### config.mk
export PLATFORM = asap7
export DESIGN_NAME = ps2_attack_decoder_flat
export DESIGN_NICKNAME = d
export VERILOG_FILES = /design/src/rtl/ps2_attack_decoder_pkg.sv /design/src/rtl/ps2_attack_decoder_if.sv /design/src/rtl/ps2_line_filter.sv /design/src/rtl/ps2_attack_decoder.sv /design/src/flat_wrapper.sv
export SDC_FILE = /design/constraint.sdc
export NUM_CORES = 1
export LEC_CHECK = 0
export BUFFER_PORTS_ARGS = -buffer_cell BUFx4_ASAP7_75t_R
export CORE_UTILIZATION = 40
export CORNER = WC
export CTS_CLUSTER_SIZE = 20
export DETAILED_ROUTE_END_ITERATION = 7
export GPL_ROUTABILITY_DRIVEN = 0
export PLACE_DENSITY = 0.58
export SYNTH_ARGS = -nofsm -noshare
export SYNTH_HDL_FRONTEND = slang
export SYNTH_SLANG_ARGS = --single-unit
export TNS_END_PERCENT = 1
### constraint.sdc
# times in ps, capacitances in fF
create_clock -name clk -period 460 [get_ports clk]
set_input_delay 69 -clock clk [delete_from_list [all_inputs] [get_ports clk]]
set_output_delay 69 -clock clk [all_outputs]
set_load 5 [all_outputs]
### src/rtl/ps2_attack_decoder_pkg.sv
// Shared definitions for the PS/2 attack decoder and the gameplay backend:
// attack codes, PS/2 prefix bytes, frame FSM encoding and a parity helper.
package ps2_attack_decoder_pkg;

  // Attack codes driven on keyboard_input, also decoded by the backend
  typedef enum logic [3:0] {
    ATK_STANDBY = 4'b0000,
    ATK_LIGHT   = 4'b0001,
    ATK_HEAVY   = 4'b0010
  } attack_t;

  // PS/2 set-2 prefix bytes
  localparam logic [7:0] PS2_BREAK_PREFIX = 8'hF0;
  localparam logic [7:0] PS2_EXT_PREFIX   = 8'hE0;

  // Frame FSM state encoding
  localparam logic [1:0] ST_IDLE   = 2'd0;
  localparam logic [1:0] ST_DATA   = 2'd1;
  localparam logic [1:0] ST_PARITY = 2'd2;
  localparam logic [1:0] ST_STOP   = 2'd3;

  // Odd parity holds when data plus parity bit carry an odd number of ones
  function automatic logic odd_parity_ok(input logic [7:0] data, input logic par);
    return ^{data, par};
  endfunction

endpackage

### src/rtl/ps2_attack_decoder_if.sv
// Bundle of the PS/2 pins and the decoded outputs of ps2_attack_decoder.
// master: the decoder (reads pins, drives results); slave: keyboard side/consumer.
interface ps2_attack_decoder_if;
  logic       ps2_clk;
  logic       ps2_data;
  logic [3:0] keyboard_input;
  logic       frame_error;
  logic [7:0] rx_byte;
  logic       rx_valid;

  modport master (
    input  ps2_clk,
    input  ps2_data,
    output keyboard_input,
    output frame_error,
    output rx_byte,
    output rx_valid
  );

  modport slave (
    output ps2_clk,
    output ps2_data,
    input  keyboard_input,
    input  frame_error,
    input  rx_byte,
    input  rx_valid
  );
endinterface

### src/rtl/ps2_line_filter.sv
// Two-flop synchronizer followed by a glitch filter: the output level flips
// only after FILTER_LEN consecutive synchronized samples at the new value.
// Idles (and resets) high, matching an undriven PS/2 line.
module ps2_line_filter #(
  parameter int unsigned FILTER_LEN = 8
) (
  input  logic clk,
  input  logic reset,
  input  logic line_in,
  output logic line_out
);

  localparam int unsigned CW = (FILTER_LEN < 2) ? 1 : $clog2(FILTER_LEN + 1);

  logic [1:0]    sync;
  logic [CW-1:0] run_cnt;

  // Synchronize the raw pin and debounce the synchronized level
  always_ff @(posedge clk) begin
    if (reset) begin
      sync     <= '1;
      run_cnt  <= '0;
      line_out <= 1'b1;
    end else begin
      sync <= {sync[0], line_in};
      if (sync[1] == line_out) begin
        run_cnt <= '0;
      end else if (run_cnt == CW'(FILTER_LEN - 1)) begin
        line_out <= sync[1];
        run_cnt  <= '0;
      end else begin
        run_cnt <= run_cnt + 1'b1;
      end
    end
  end

endmodule

### src/rtl/ps2_attack_decoder.sv
// PS/2 keyboard front-end: receives frames, decodes scancodes and emits a
// single-cycle LIGHT/HEAVY attack code per fresh key press.
// Optional feature macro: ATTACK_COOLDOWN_EN (attack lockout after each emit).
module ps2_attack_decoder
  import ps2_attack_decoder_pkg::*;
#(
  parameter int unsigned FILTER_LEN      = 8,
  parameter int unsigned TIMEOUT_CYCLES  = 100000,
  parameter int unsigned COOLDOWN_CYCLES = 5000000,
  parameter logic [7:0]  LIGHT_CODE      = 8'h1C,
  parameter logic [7:0]  HEAVY_CODE      = 8'h1B
) (
  input logic                  clk,
  input logic                  reset,
  ps2_attack_decoder_if.master bus
);

  localparam int unsigned TCW = $clog2(TIMEOUT_CYCLES + 1);

  if (FILTER_LEN < 1 || TIMEOUT_CYCLES < 1 || COOLDOWN_CYCLES < 1) begin : g_bad_param
    $error("ps2_attack_decoder: FILTER_LEN, TIMEOUT_CYCLES and COOLDOWN_CYCLES must be >= 1");
  end

  logic ps2_clk_f;
  logic ps2_data_f;
  logic ps2_clk_f_d;
  logic strobe;

  logic [1:0]     state;
  logic [2:0]     bit_cnt;
  logic [7:0]     shift;
  logic           parity_ok;
  logic [TCW-1:0] tmo_cnt;
  logic [7:0]     rx_byte_q;
  logic           rx_valid_q;
  logic           frame_error_q;

  logic    break_pend;
  logic    ext_pend;
  logic    held_light;
  logic    held_heavy;
  attack_t kb_q;
  logic    is_make;
  logic    light_hit;
  logic    heavy_hit;
  logic    emit_ok;
  logic    light_fire;
  logic    heavy_fire;

  ps2_line_filter #(.FILTER_LEN(FILTER_LEN)) u_clk_filter (
    .clk      (clk),
    .reset    (reset),
    .line_in  (bus.ps2_clk),
    .line_out (ps2_clk_f)
  );

  ps2_line_filter #(.FILTER_LEN(FILTER_LEN)) u_data_filter (
    .clk      (clk),
    .reset    (reset),
    .line_in  (bus.ps2_data),
    .line_out (ps2_data_f)
  );

  assign strobe = ps2_clk_f_d & ~ps2_clk_f;

  // Frame reception: start, 8 data bits LSB-first, odd parity, stop, with inter-strobe timeout
  always_ff @(posedge clk) begin
    if (reset) begin
      ps2_clk_f_d   <= 1'b1;
      state         <= ST_IDLE;
      bit_cnt       <= '0;
      shift         <= '0;
      parity_ok     <= 1'b0;
      tmo_cnt       <= '0;
      rx_byte_q     <= '0;
      rx_valid_q    <= 1'b0;
      frame_error_q <= 1'b0;
    end else begin
      ps2_clk_f_d   <= ps2_clk_f;
      rx_valid_q    <= 1'b0;
      frame_error_q <= 1'b0;
      if (state != ST_IDLE && tmo_cnt == TCW'(TIMEOUT_CYCLES)) begin
        state         <= ST_IDLE;
        frame_error_q <= 1'b1;
        tmo_cnt       <= '0;
        bit_cnt       <= '0;
        shift         <= '0;
      end else begin
        if (strobe || state == ST_IDLE) begin
          tmo_cnt <= '0;
        end else begin
          tmo_cnt <= tmo_cnt + 1'b1;
        end
        if (strobe) begin
          case (state)
            ST_IDLE: begin
              if (!ps2_data_f) begin
                state   <= ST_DATA;
                bit_cnt <= '0;
              end else begin
                frame_error_q <= 1'b1;
              end
            end
            ST_DATA: begin
              shift   <= {ps2_data_f, shift[7:1]};
              bit_cnt <= bit_cnt + 1'b1;
              if (bit_cnt == 3'd7) begin
                state <= ST_PARITY;
              end
            end
            ST_PARITY: begin
              parity_ok <= odd_parity_ok(shift, ps2_data_f);
              state     <= ST_STOP;
            end
            ST_STOP: begin
              if (ps2_data_f && parity_ok) begin
                rx_byte_q  <= shift;
                rx_valid_q <= 1'b1;
              end else begin
                frame_error_q <= 1'b1;
              end
              state <= ST_IDLE;
            end
            default: state <= ST_IDLE;
          endcase
        end
      end
    end
  end

`ifdef ATTACK_COOLDOWN_EN
  localparam int unsigned CDW = $clog2(COOLDOWN_CYCLES + 1);

  logic [CDW-1:0] cd_cnt;

  // Lockout counter reloads on every emitted attack and counts down to zero
  always_ff @(posedge clk) begin
    if (reset) begin
      cd_cnt <= '0;
    end else if (light_fire || heavy_fire) begin
      cd_cnt <= CDW'(COOLDOWN_CYCLES);
    end else if (cd_cnt != '0) begin
      cd_cnt <= cd_cnt - 1'b1;
    end
  end

  assign emit_ok = (cd_cnt == '0);
`else
  assign emit_ok = 1'b1;
`endif

  // Classify the received byte as a fresh make of a mapped key
  always_comb begin
    is_make    = rx_valid_q && (rx_byte_q != PS2_BREAK_PREFIX) && (rx_byte_q != PS2_EXT_PREFIX)
                 && !break_pend && !ext_pend;
    light_hit  = is_make && (rx_byte_q == LIGHT_CODE) && !held_light;
    heavy_hit  = is_make && (rx_byte_q == HEAVY_CODE) && (rx_byte_q != LIGHT_CODE) && !held_heavy;
    light_fire = light_hit && emit_ok;
    heavy_fire = heavy_hit && emit_ok;
  end

  // Scancode layer: prefix tracking, held-key flags and the registered attack pulse
  always_ff @(posedge clk) begin
    if (reset) begin
      break_pend <= 1'b0;
      ext_pend   <= 1'b0;
      held_light <= 1'b0;
      held_heavy <= 1'b0;
      kb_q       <= ATK_STANDBY;
    end else begin
      kb_q <= ATK_STANDBY;
      if (rx_valid_q) begin
        if (rx_byte_q == PS2_BREAK_PREFIX) begin
          break_pend <= 1'b1;
        end else if (rx_byte_q == PS2_EXT_PREFIX) begin
          ext_pend <= 1'b1;
        end else if (break_pend) begin
          if (rx_byte_q == LIGHT_CODE) held_light <= 1'b0;
          if (rx_byte_q == HEAVY_CODE) held_heavy <= 1'b0;
          break_pend <= 1'b0;
          ext_pend   <= 1'b0;
        end else if (ext_pend) begin
          break_pend <= 1'b0;
          ext_pend   <= 1'b0;
        end else begin
          // Held flags latch even when the cooldown swallows the emit
          if (light_hit) held_light <= 1'b1;
          if (heavy_hit) held_heavy <= 1'b1;
          if (light_fire) begin
            kb_q <= ATK_LIGHT;
          end else if (heavy_fire) begin
            kb_q <= ATK_HEAVY;
          end
        end
      end
    end
  end

  assign bus.keyboard_input = kb_q;
  assign bus.frame_error    = frame_error_q;
  assign bus.rx_byte        = rx_byte_q;
  assign bus.rx_valid       = rx_valid_q;

endmodule

### src/flat_wrapper.sv
// flat-port wrapper written by rule: the top's interface ports become plain ports
module ps2_attack_decoder_flat import ps2_attack_decoder_pkg::*;
#(
  parameter int unsigned FILTER_LEN      = 8,
  parameter int unsigned TIMEOUT_CYCLES  = 100000,
  parameter int unsigned COOLDOWN_CYCLES = 5000000,
  parameter logic [7:0]  LIGHT_CODE      = 8'h1C,
  parameter logic [7:0]  HEAVY_CODE      = 8'h1B
)
  (clk, reset, bus_ps2_clk, bus_ps2_data, bus_keyboard_input, bus_frame_error, bus_rx_byte, bus_rx_valid);
  ps2_attack_decoder_if bus_i ();
  input logic clk;
  input logic reset;
  input wire logic [$bits(bus_i.ps2_clk)-1:0] bus_ps2_clk;
  input wire logic [$bits(bus_i.ps2_data)-1:0] bus_ps2_data;
  output wire logic [$bits(bus_i.keyboard_input)-1:0] bus_keyboard_input;
  output wire logic [$bits(bus_i.frame_error)-1:0] bus_frame_error;
  output wire logic [$bits(bus_i.rx_byte)-1:0] bus_rx_byte;
  output wire logic [$bits(bus_i.rx_valid)-1:0] bus_rx_valid;
  assign bus_i.ps2_clk = bus_ps2_clk;
  assign bus_i.ps2_data = bus_ps2_data;
  assign bus_keyboard_input = bus_i.keyboard_input;
  assign bus_frame_error = bus_i.frame_error;
  assign bus_rx_byte = bus_i.rx_byte;
  assign bus_rx_valid = bus_i.rx_valid;
  ps2_attack_decoder #(.FILTER_LEN(FILTER_LEN), .TIMEOUT_CYCLES(TIMEOUT_CYCLES), .COOLDOWN_CYCLES(COOLDOWN_CYCLES), .LIGHT_CODE(LIGHT_CODE), .HEAVY_CODE(HEAVY_CODE)) u_core (.clk(clk), .reset(reset), .bus(bus_i));
endmodule
==> summary.md, run 1 <==
| Metric | Value |
|---|---|
| Inserted Clock Buffers | 9 |
| CTS Hold Buffers Added | 0 |
| Nets | 326 |
| Slew Viols, Final | 0 |
| PnR worst setup slack | 26.3 ps |
| Antenna Cells | 0 |
| Area Growth Syn to Fin | 5.84% |
| Share of the synthesized area in the top cell type | 0.426 |
| Post-CTS setup buffer count | 0 |
| Drt pass-1 iters | 2 |
| Share of cells above drive strength 1 | 0.362 |
| CP Class | reg -> reg |
| Normalized max-slew margin | 0.296 |
| Worst vdd ir | 1.68 mV |
| Status | complete, no violations |
| Yosys reg bits | 62 |
| Largest net degree at the start of global routing | 25 |
| Final wirelength | 607 um |
| Post-synthesis cell count | 318 |
| Yosys top cell by area | DFFHQNx1 |
| M4 WL | 23 um |
| Ys async rst share | 0 |
| Clk sinks | 62 |
| Die Area | 151 sq um |
| # setup viols final | 0 |
| Min Clock Period, post-route | 434 ps |
| FP Rows | 37 |
| Vias | 2443 |
| R2r startpoint | u_core.tmo_cnt[11]$_SDFF_PP0_ |
| Cells on Worst Hold Path | 2 |
| Endpoint of the worst hold path | u_core.u_data_filter.sync[0]$_SDFF_PP1_ |
| Skew-Pair Late Insertion Delay | 95 ps |
| RSZ-0062 raised after global routing | false |
| GRT Overall Usage | 0.0530 |
| Peak Freq | 2310 MHz |
| Synth unique cells | 30 |
| Sequential share of the synthesized area | 0.426 |
| Bufs on Longest Clock Path | 2 |
| Lkg Pwr | 626 nW |
| Top cells by area, synth | DFFHQNx1 (43%), OA211x2 (6.6%), NAND2x1 (4.5%) |
| Power Dens Cells | 4730 mW/mm^2 |
| CTS root buf | BUFx2 |
| Seq pwr share | 0.591 |
| Setup WS pre-CTS | 35.2 ps |
| DIE HEIGHT | 12.3 um |
| Internal Power | 0.166 mW |
| Setup TNS | 0 ps |
| Post-CTS resize count | 0 |
| Clock power share | 0.389 |
| Mean Syn Cell Area | 0.133 sq um |
| Sw Share | 0.215 |
| Number of port buffers | 15 |
| Worst-Margin Slew | 225 ps |
| R2R Setup Slk | 26 ps |
| Mapped cell area | 42.4 sq um |
| Vias in the first global route | 2295 |
| Reg-to-Reg End | u_core.bus.rx_byte[0]$_SDFFE_PP0P_ |
| Routed length per instance | 1.52 um |
| H-tree depth | 3 |
| Logic pwr share | 0.020 |
| M2 Wirelength | 298 um |
| Critical Path AT | 523 ps |
| Core area | 102 sq um |
| Antenna-violating nets left | 0 |
| Chip width | 12.3 um |
| Hold path start | bus_ps2_data |
| Vias per Instance | 6.11 |
| DP Wirelength | 438 um |
| R2R cell count | 5 |
| Worst setup SP type | flip-flop |
| Clock Pin Slew Worst Setup and Hold Paths | 50 ps |
| Post-route DRC violation count | 0 |
| Iter 0 DRT Violations | 63 |
| Final Hold Fails | 0 |
| CP endpoint kind | flip-flop |
| Critical Path Fanout Max | 13 |
| Final Skew | 9.60 ps |
| Psw | 0.0456 mW |
| First-pass GRT wire length | 1.03 mm |
| CTS tree | built |
| I/O Pins | 18 |
| Fin crit share | 0.943 |
| Hold Path Class | in -> reg |
| Initial Utilization | 0.414 |
| Synth Flop Type | DFFHQNx1 |
| Worst Path Required | 550 ps |
| M3 WL post-DR | 261 um |
| Ys Warns | 1 |
| Maximum Capacitance Violations | 0 |
| Total grt overflow | 0 |
worst max-delay path by stage:
stage | end | startpoint | cells past startpoint
2_1_floorplan | u_core.tmo_cnt[16]$_SDFF_PP0_ | u_core.tmo_cnt[0]$_SDFF_PP0_ | 5
3_3_place_gp | u_core.bus.rx_byte[4]$_SDFFE_PP0P_ | u_core.tmo_cnt[11]$_SDFF_PP0_ | 5
3_5_place_dp | u_core.bus.rx_byte[5]$_SDFFE_PP0P_ | u_core.tmo_cnt[11]$_SDFF_PP0_ | 5
4_1_cts | u_core.bus.rx_byte[0]$_SDFFE_PP0P_ | u_core.tmo_cnt[11]$_SDFF_PP0_ | 5
5_1_grt | u_core.bus.rx_byte[5]$_SDFFE_PP0P_ | u_core.tmo_cnt[11]$_SDFF_PP0_ | 5
6_report | u_core.bus.rx_byte[0]$_SDFFE_PP0P_ | u_core.tmo_cnt[11]$_SDFF_PP0_ | 5
cell usage after synthesis (2+ instances only):
library cell / n
XNOR2x2: 10
OR4x1: 5
OAI21x1: 11
AND5x1: 5
OA21x2: 8
AND4x2: 3
BUFx2: 11
NAND2x1: 22
AND3x1: 20
INVx1: 40
DFFHQNx1: 62
OA211x2: 24
NOR2x1: 4
OR3x1: 22
AND4x1: 4
XOR2x2: 7
BUFx3: 12
OR2x2: 7
OR5x1: 2
AND2x2: 13
BUFx6f: 11
AO21x1: 7
critical path, cell delays in order, from the launching register on:
cell      delay (ps)
DFFHQNx1         103
AND4x1            57
AND4x1            48
AND4x2            90
NOR2x1            64
OA211x2           66
sequential cells by signal, summed over array words and instances, names as in the netlist:
name / flops
u_core.tmo_cnt: 17
u_core.bus.rx_byte: 8
u_core.shift: 8
u_core.u_clk_filter.run_cnt: 4
u_core.u_data_filter.run_cnt: 4
u_core.bit_cnt: 3
u_core.bus.keyboard_input: 2
u_core.state: 2
u_core.u_clk_filter.sync: 2
u_core.u_data_filter.sync: 2
u_core.break_pend: 1
u_core.bus.frame_error: 1
u_core.bus.rx_valid: 1
u_core.ext_pend: 1
u_core.held_heavy: 1
u_core.held_light: 1
u_core.parity_ok: 1
u_core.ps2_clk_f_d: 1
u_core.u_clk_filter.line_out: 1
u_core.u_data_filter.line_out: 1
layout by cell type, fill, tap and decap left out, types with 11 or more instances in the layout:
cell / instances
OA211x2: 24
NAND2x1: 22
BUFx4: 15
OAI21x1: 11
AND2x2: 13
INVx1: 40
BUFx2: 21
OR3x1: 22
DFFHQNx1: 62
AND3x1: 20
metal layers:
layer  track usage  up-vias  part of all wire
M1               -     1054                 -
M2           0.131     1298              0.49
M3          0.0882       64              0.43
M4          0.0170       27             0.038
M5          0.0267        0             0.038
M6               0        0                 0
M7               0        -                 0
power by group through the flow:
stage,logic [mW],registers [mW],clock network [mW]
after global placement,0.00423,0.131,0
after detailed placement,0.00421,0.131,0
final,0.00417,0.126,0.0827
after global routing,0.00440,0.126,0.0892
after CTS,0.00422,0.126,0.0848
after floorplan,0.00430,0.131,0
final cells by class:
type                       count  area [sq um]
tie                            2        0.0875
tap                           74          2.16
clock inverter                 2         0.146
inverter                      40          1.75
fill                         529          57.6
clock buffer                  13          1.34
sequential                    62          18.1
timing repair buffer          27          2.42
multi-input combinational    180          18.9
cell families (layout without fill, tap and decap cells):
kind of cell / after synthesis / count (layout) / share of synthesized area
other: 1 / 2 / 0.00103
buffers and inverters: 75 / 82 / 0.127
AO/OA/AOI/OAI: 53 / 53 / 0.142
AND/OR/NAND/NOR: 110 / 110 / 0.240
XOR/XNOR: 17 / 17 / 0.0643
flip-flops: 62 / 62 / 0.426
through the flow:
step	power (mW)	cell area, sq um	hold WS (ps)	cells	utilization
2_1_floorplan	0.135	42.5	67.4	319	-
3_3_place_gp	0.135	43.4	72.9	385	0.424
3_5_place_dp	0.135	43.4	71.2	385	0.424
4_1_cts	0.215	44.9	9.75	400	0.438
5_1_grt	0.219	44.9	2.36	400	0.438
6_report	0.212	44.9	14.1	400	0.438
Note: power is estimated with default switching activity, not from simulation.
==> inputs of run 2 (changes only) <==
==> constraint.sdc (replaced) <==
# times in ps, capacitances in fF
create_clock -name clk -period 510 [get_ports clk]
set_input_delay 76.5 -clock clk [delete_from_list [all_inputs] [get_ports clk]]
set_output_delay 76.5 -clock clk [all_outputs]
set_load 5 [all_outputs]
==> summary.md, run 2 (synthesis gave the netlist of run 1 again) <==
| Metric | Value |
|---|---|
| Final Hold Fails | 0 (unchanged) |
| Cells on Worst Hold Path | 2 (unchanged) |
| Sw Share | 0.216 (was 0.215) |
| Post-CTS setup buffer count | 0 (unchanged) |
| M3 WL post-DR | 253 um (was 261 um) |
| CTS tree | built (unchanged) |
| Placed insts | 378 (was 385) |
| Number of port buffers | 15 (unchanged) |
| Power Dens Cells | 4580 mW/mm^2 (was 4730 mW/mm^2) |
| Chip width | 12.3 um (unchanged) |
| Lkg Pwr | 621 nW (was 626 nW) |
| Total grt overflow | 0 (unchanged) |
| M2 Wirelength | 292 um (was 298 um) |
| Peak Freq | 2260 MHz (was 2310 MHz) |
| CTS Hold Buffers Added | 0 (unchanged) |
| Commonest non-fill, non-tap cells in the layout | DFFHQNx1 (62), INVx1 (40), OA211x2 (24) (unchanged) |
| Worst setup SP type | flip-flop (unchanged) |
| DIE HEIGHT | 12.3 um (unchanged) |
| Worst-Margin Slew | 234 ps (was 225 ps) |
| Fin crit share | 0.868 (was 0.943) |
| Share of cells above drive strength 1 | 0.350 (was 0.362) |
| Cell Chain, Critical Path | OR4x1 > OR3x1 > OR4x2 > XNOR2x2 > AND2x2 (was AND4x1 > AND4x1 > AND4x2 > NOR2x1 > OA211x2) |
| Clock Pin Slew Worst Setup and Hold Paths | 53 ps (was 50 ps) |
| CP endpoint kind | flip-flop (unchanged) |
| Vias per Instance | 6.14 (was 6.11) |
| Vias | 2419 (was 2443) |
| Initial Utilization | 0.414 (unchanged) |
| Psw | 0.0442 mW (was 0.0456 mW) |
| Endpoint of the worst hold path | u_core.u_clk_filter.sync[0]$_SDFF_PP1_ (was u_core.u_data_filter.sync[0]$_SDFF_PP1_) |
| Status | complete, no violations (unchanged) |
| Hold Path Class | in -> reg (unchanged) |
| Commonest non-fill, non-tap cell in the layout | DFFHQNx1 (unchanged) |
| Area Growth Syn to Fin | 5.39% (was 5.84%) |
| Max layer used | M5 (unchanged) |
| Drt pass-1 iters | 3 (was 2) |
| Final Skew | 10.5 ps (was 9.60 ps) |
| H-tree depth | 3 (unchanged) |
| Finished Layout Cells | 394 (was 400) |
| Die Area | 151 sq um (unchanged) |
| Post-route DRC violation count | 0 (unchanged) |
| DP Wirelength | 428 um (was 438 um) |
| # setup viols final | 0 (unchanged) |
| Final wirelength | 600 um (was 607 um) |
| FP Rows | 37 (unchanged) |
| Vias in the first global route | 2234 (was 2295) |
| Setup TNS | 0 ps (unchanged) |
| GRT Overall Usage | 0.0521 (was 0.0530) |
| First-pass GRT wire length | 1.01 mm (was 1.03 mm) |
| Largest net degree at the start of global routing | 25 (unchanged) |
| Min Clock Period, post-route | 443 ps (was 434 ps) |
| Post-CTS resize count | 0 (unchanged) |
| R2R cell count | 5 (unchanged) |
| Antenna-violating nets left | 0 (unchanged) |
| CTS root buf | BUFx2 (unchanged) |
| Critical Path AT | 522 ps (was 523 ps) |
| Core area | 102 sq um (unchanged) |
| M4 WL | 33 um (was 23 um) |
| R2r startpoint | u_core.tmo_cnt[1]$_SDFF_PP0_ (was u_core.tmo_cnt[11]$_SDFF_PP0_) |
| Worst vdd ir | 1.79 mV (was 1.68 mV) |
| Fillers | 521 (was 529) |
| Routed length per instance | 1.52 um (about the same) |
| Iter 0 DRT Violations | 65 (was 63) |
| Internal Power | 0.160 mW (was 0.166 mW) |
| Number of flip-flops in the largest register | 17 (unchanged) |
| Critical Path Fanout Max | 6 (was 13) |
| Worst Path Required | 590 ps (was 550 ps) |
| Crit-path slowest cell | DFFHQNx1 (unchanged) |
| Antenna Cells | 0 (unchanged) |
| Inserted Clock Buffers | 9 (unchanged) |
| Maximum Capacitance Violations | 0 (unchanged) |
| Clk sinks | 62 (unchanged) |
| Worst path max stage delay | 112 ps (was 103 ps) |
| Seq pwr share | 0.553 (was 0.591) |
| Top reg by flops | u_core.tmo_cnt (unchanged) |
| Skew-Pair Late Insertion Delay | 97 ps (was 95 ps) |
| Normalized max-slew margin | 0.268 (was 0.296) |
| Bufs on Longest Clock Path | 2 (unchanged) |
| Reg-to-Reg End | u_core.tmo_cnt[16]$_SDFF_PP0_ (was u_core.bus.rx_byte[0]$_SDFFE_PP0P_) |
| Logic pwr share | 0.018 (was 0.020) |
| Slew Viols, Final | 0 (unchanged) |
| Clock power share | 0.428 (was 0.389) |
| R2R Setup Slk | 67 ps (was 26 ps) |
| Nets | 319 (was 326) |
| CP Class | reg -> reg (unchanged) |
| Hold path start | bus_ps2_clk (was bus_ps2_data) |
| I/O Pins | 18 (unchanged) |
| RSZ-0062 raised after global routing | false (unchanged) |
[run 2: worst max-delay path by stage]
stage | from | to | cells past startpoint
2_1_floorplan | u_core.tmo_cnt[0]$_SDFF_PP0_ | u_core.tmo_cnt[16]$_SDFF_PP0_ | 5
3_3_place_gp | u_core.tmo_cnt[1]$_SDFF_PP0_ | u_core.tmo_cnt[16]$_SDFF_PP0_ | 5
3_5_place_dp | u_core.tmo_cnt[1]$_SDFF_PP0_ | u_core.tmo_cnt[16]$_SDFF_PP0_ | 5
4_1_cts | u_core.tmo_cnt[8]$_SDFF_PP0_ | u_core.bus.rx_byte[2]$_SDFFE_PP0P_ | 5
6_report | u_core.tmo_cnt[1]$_SDFF_PP0_ | u_core.tmo_cnt[16]$_SDFF_PP0_ | 5
5_1_grt | u_core.tmo_cnt[8]$_SDFF_PP0_ | u_core.bus.rx_byte[6]$_SDFFE_PP0P_ | 5
[run 2: per-stage QoR]
stage	power [mW]	cell area, sq um	utilization	hold WS, ps	worst slack (ps)
floorplan	0.122	42.5	-	67.4	79.4
global placement	0.122	42.9	0.418	71.5	76.3
detailed placement	0.122	42.9	0.418	68.6	69.1
CTS	0.206	44.7	0.436	15.4	68.5
global route	0.211	44.7	0.436	6.10	50.1
finish	0.205	44.7	0.436	19.4	67.3
[run 2: critical path, delay by kind of cell (launching register included)]
family	cells	cell delay [ps]
XOR/XNOR	1	46
flip-flops	1	112
AND/OR/NAND/NOR	4	270
[run 2: cell type report]
cell class                      count  area [sq um]  share of cell area
Inverter                           40          1.75              0.0391
Timing Repair Buffer               20          1.90              0.0424
Multi-Input combinational cell    180          18.9               0.423
Clock inverter                      3         0.248             0.00554
Tap cell                           74          2.16              0.0483
Sequential cell                    62          18.1               0.404
Tie cell                            2        0.0875             0.00196
Clock buffer                       13          1.57              0.0352
[run 2: power groups by stage]
stage               Combinational (mW)  Sequential, mW  Clock, mW
detailed placement             0.00380           0.118          0
global placement               0.00380           0.118          0
global route                   0.00400           0.113     0.0936
finish                         0.00376           0.113     0.0877
CTS                            0.00383           0.113     0.0894
floorplan                      0.00393           0.118          0
[run 2: per-layer routing]
| layer | up-vias | track usage |
|---|---|---|
| M1 | 1041 | - |
| M7 | - | 0 |
| M4 | 23 | 0.0223 |
| M5 | 0 | 0.0231 |
| M6 | 0 | 0 |
| M3 | 77 | 0.0842 |
| M2 | 1278 | 0.129 |
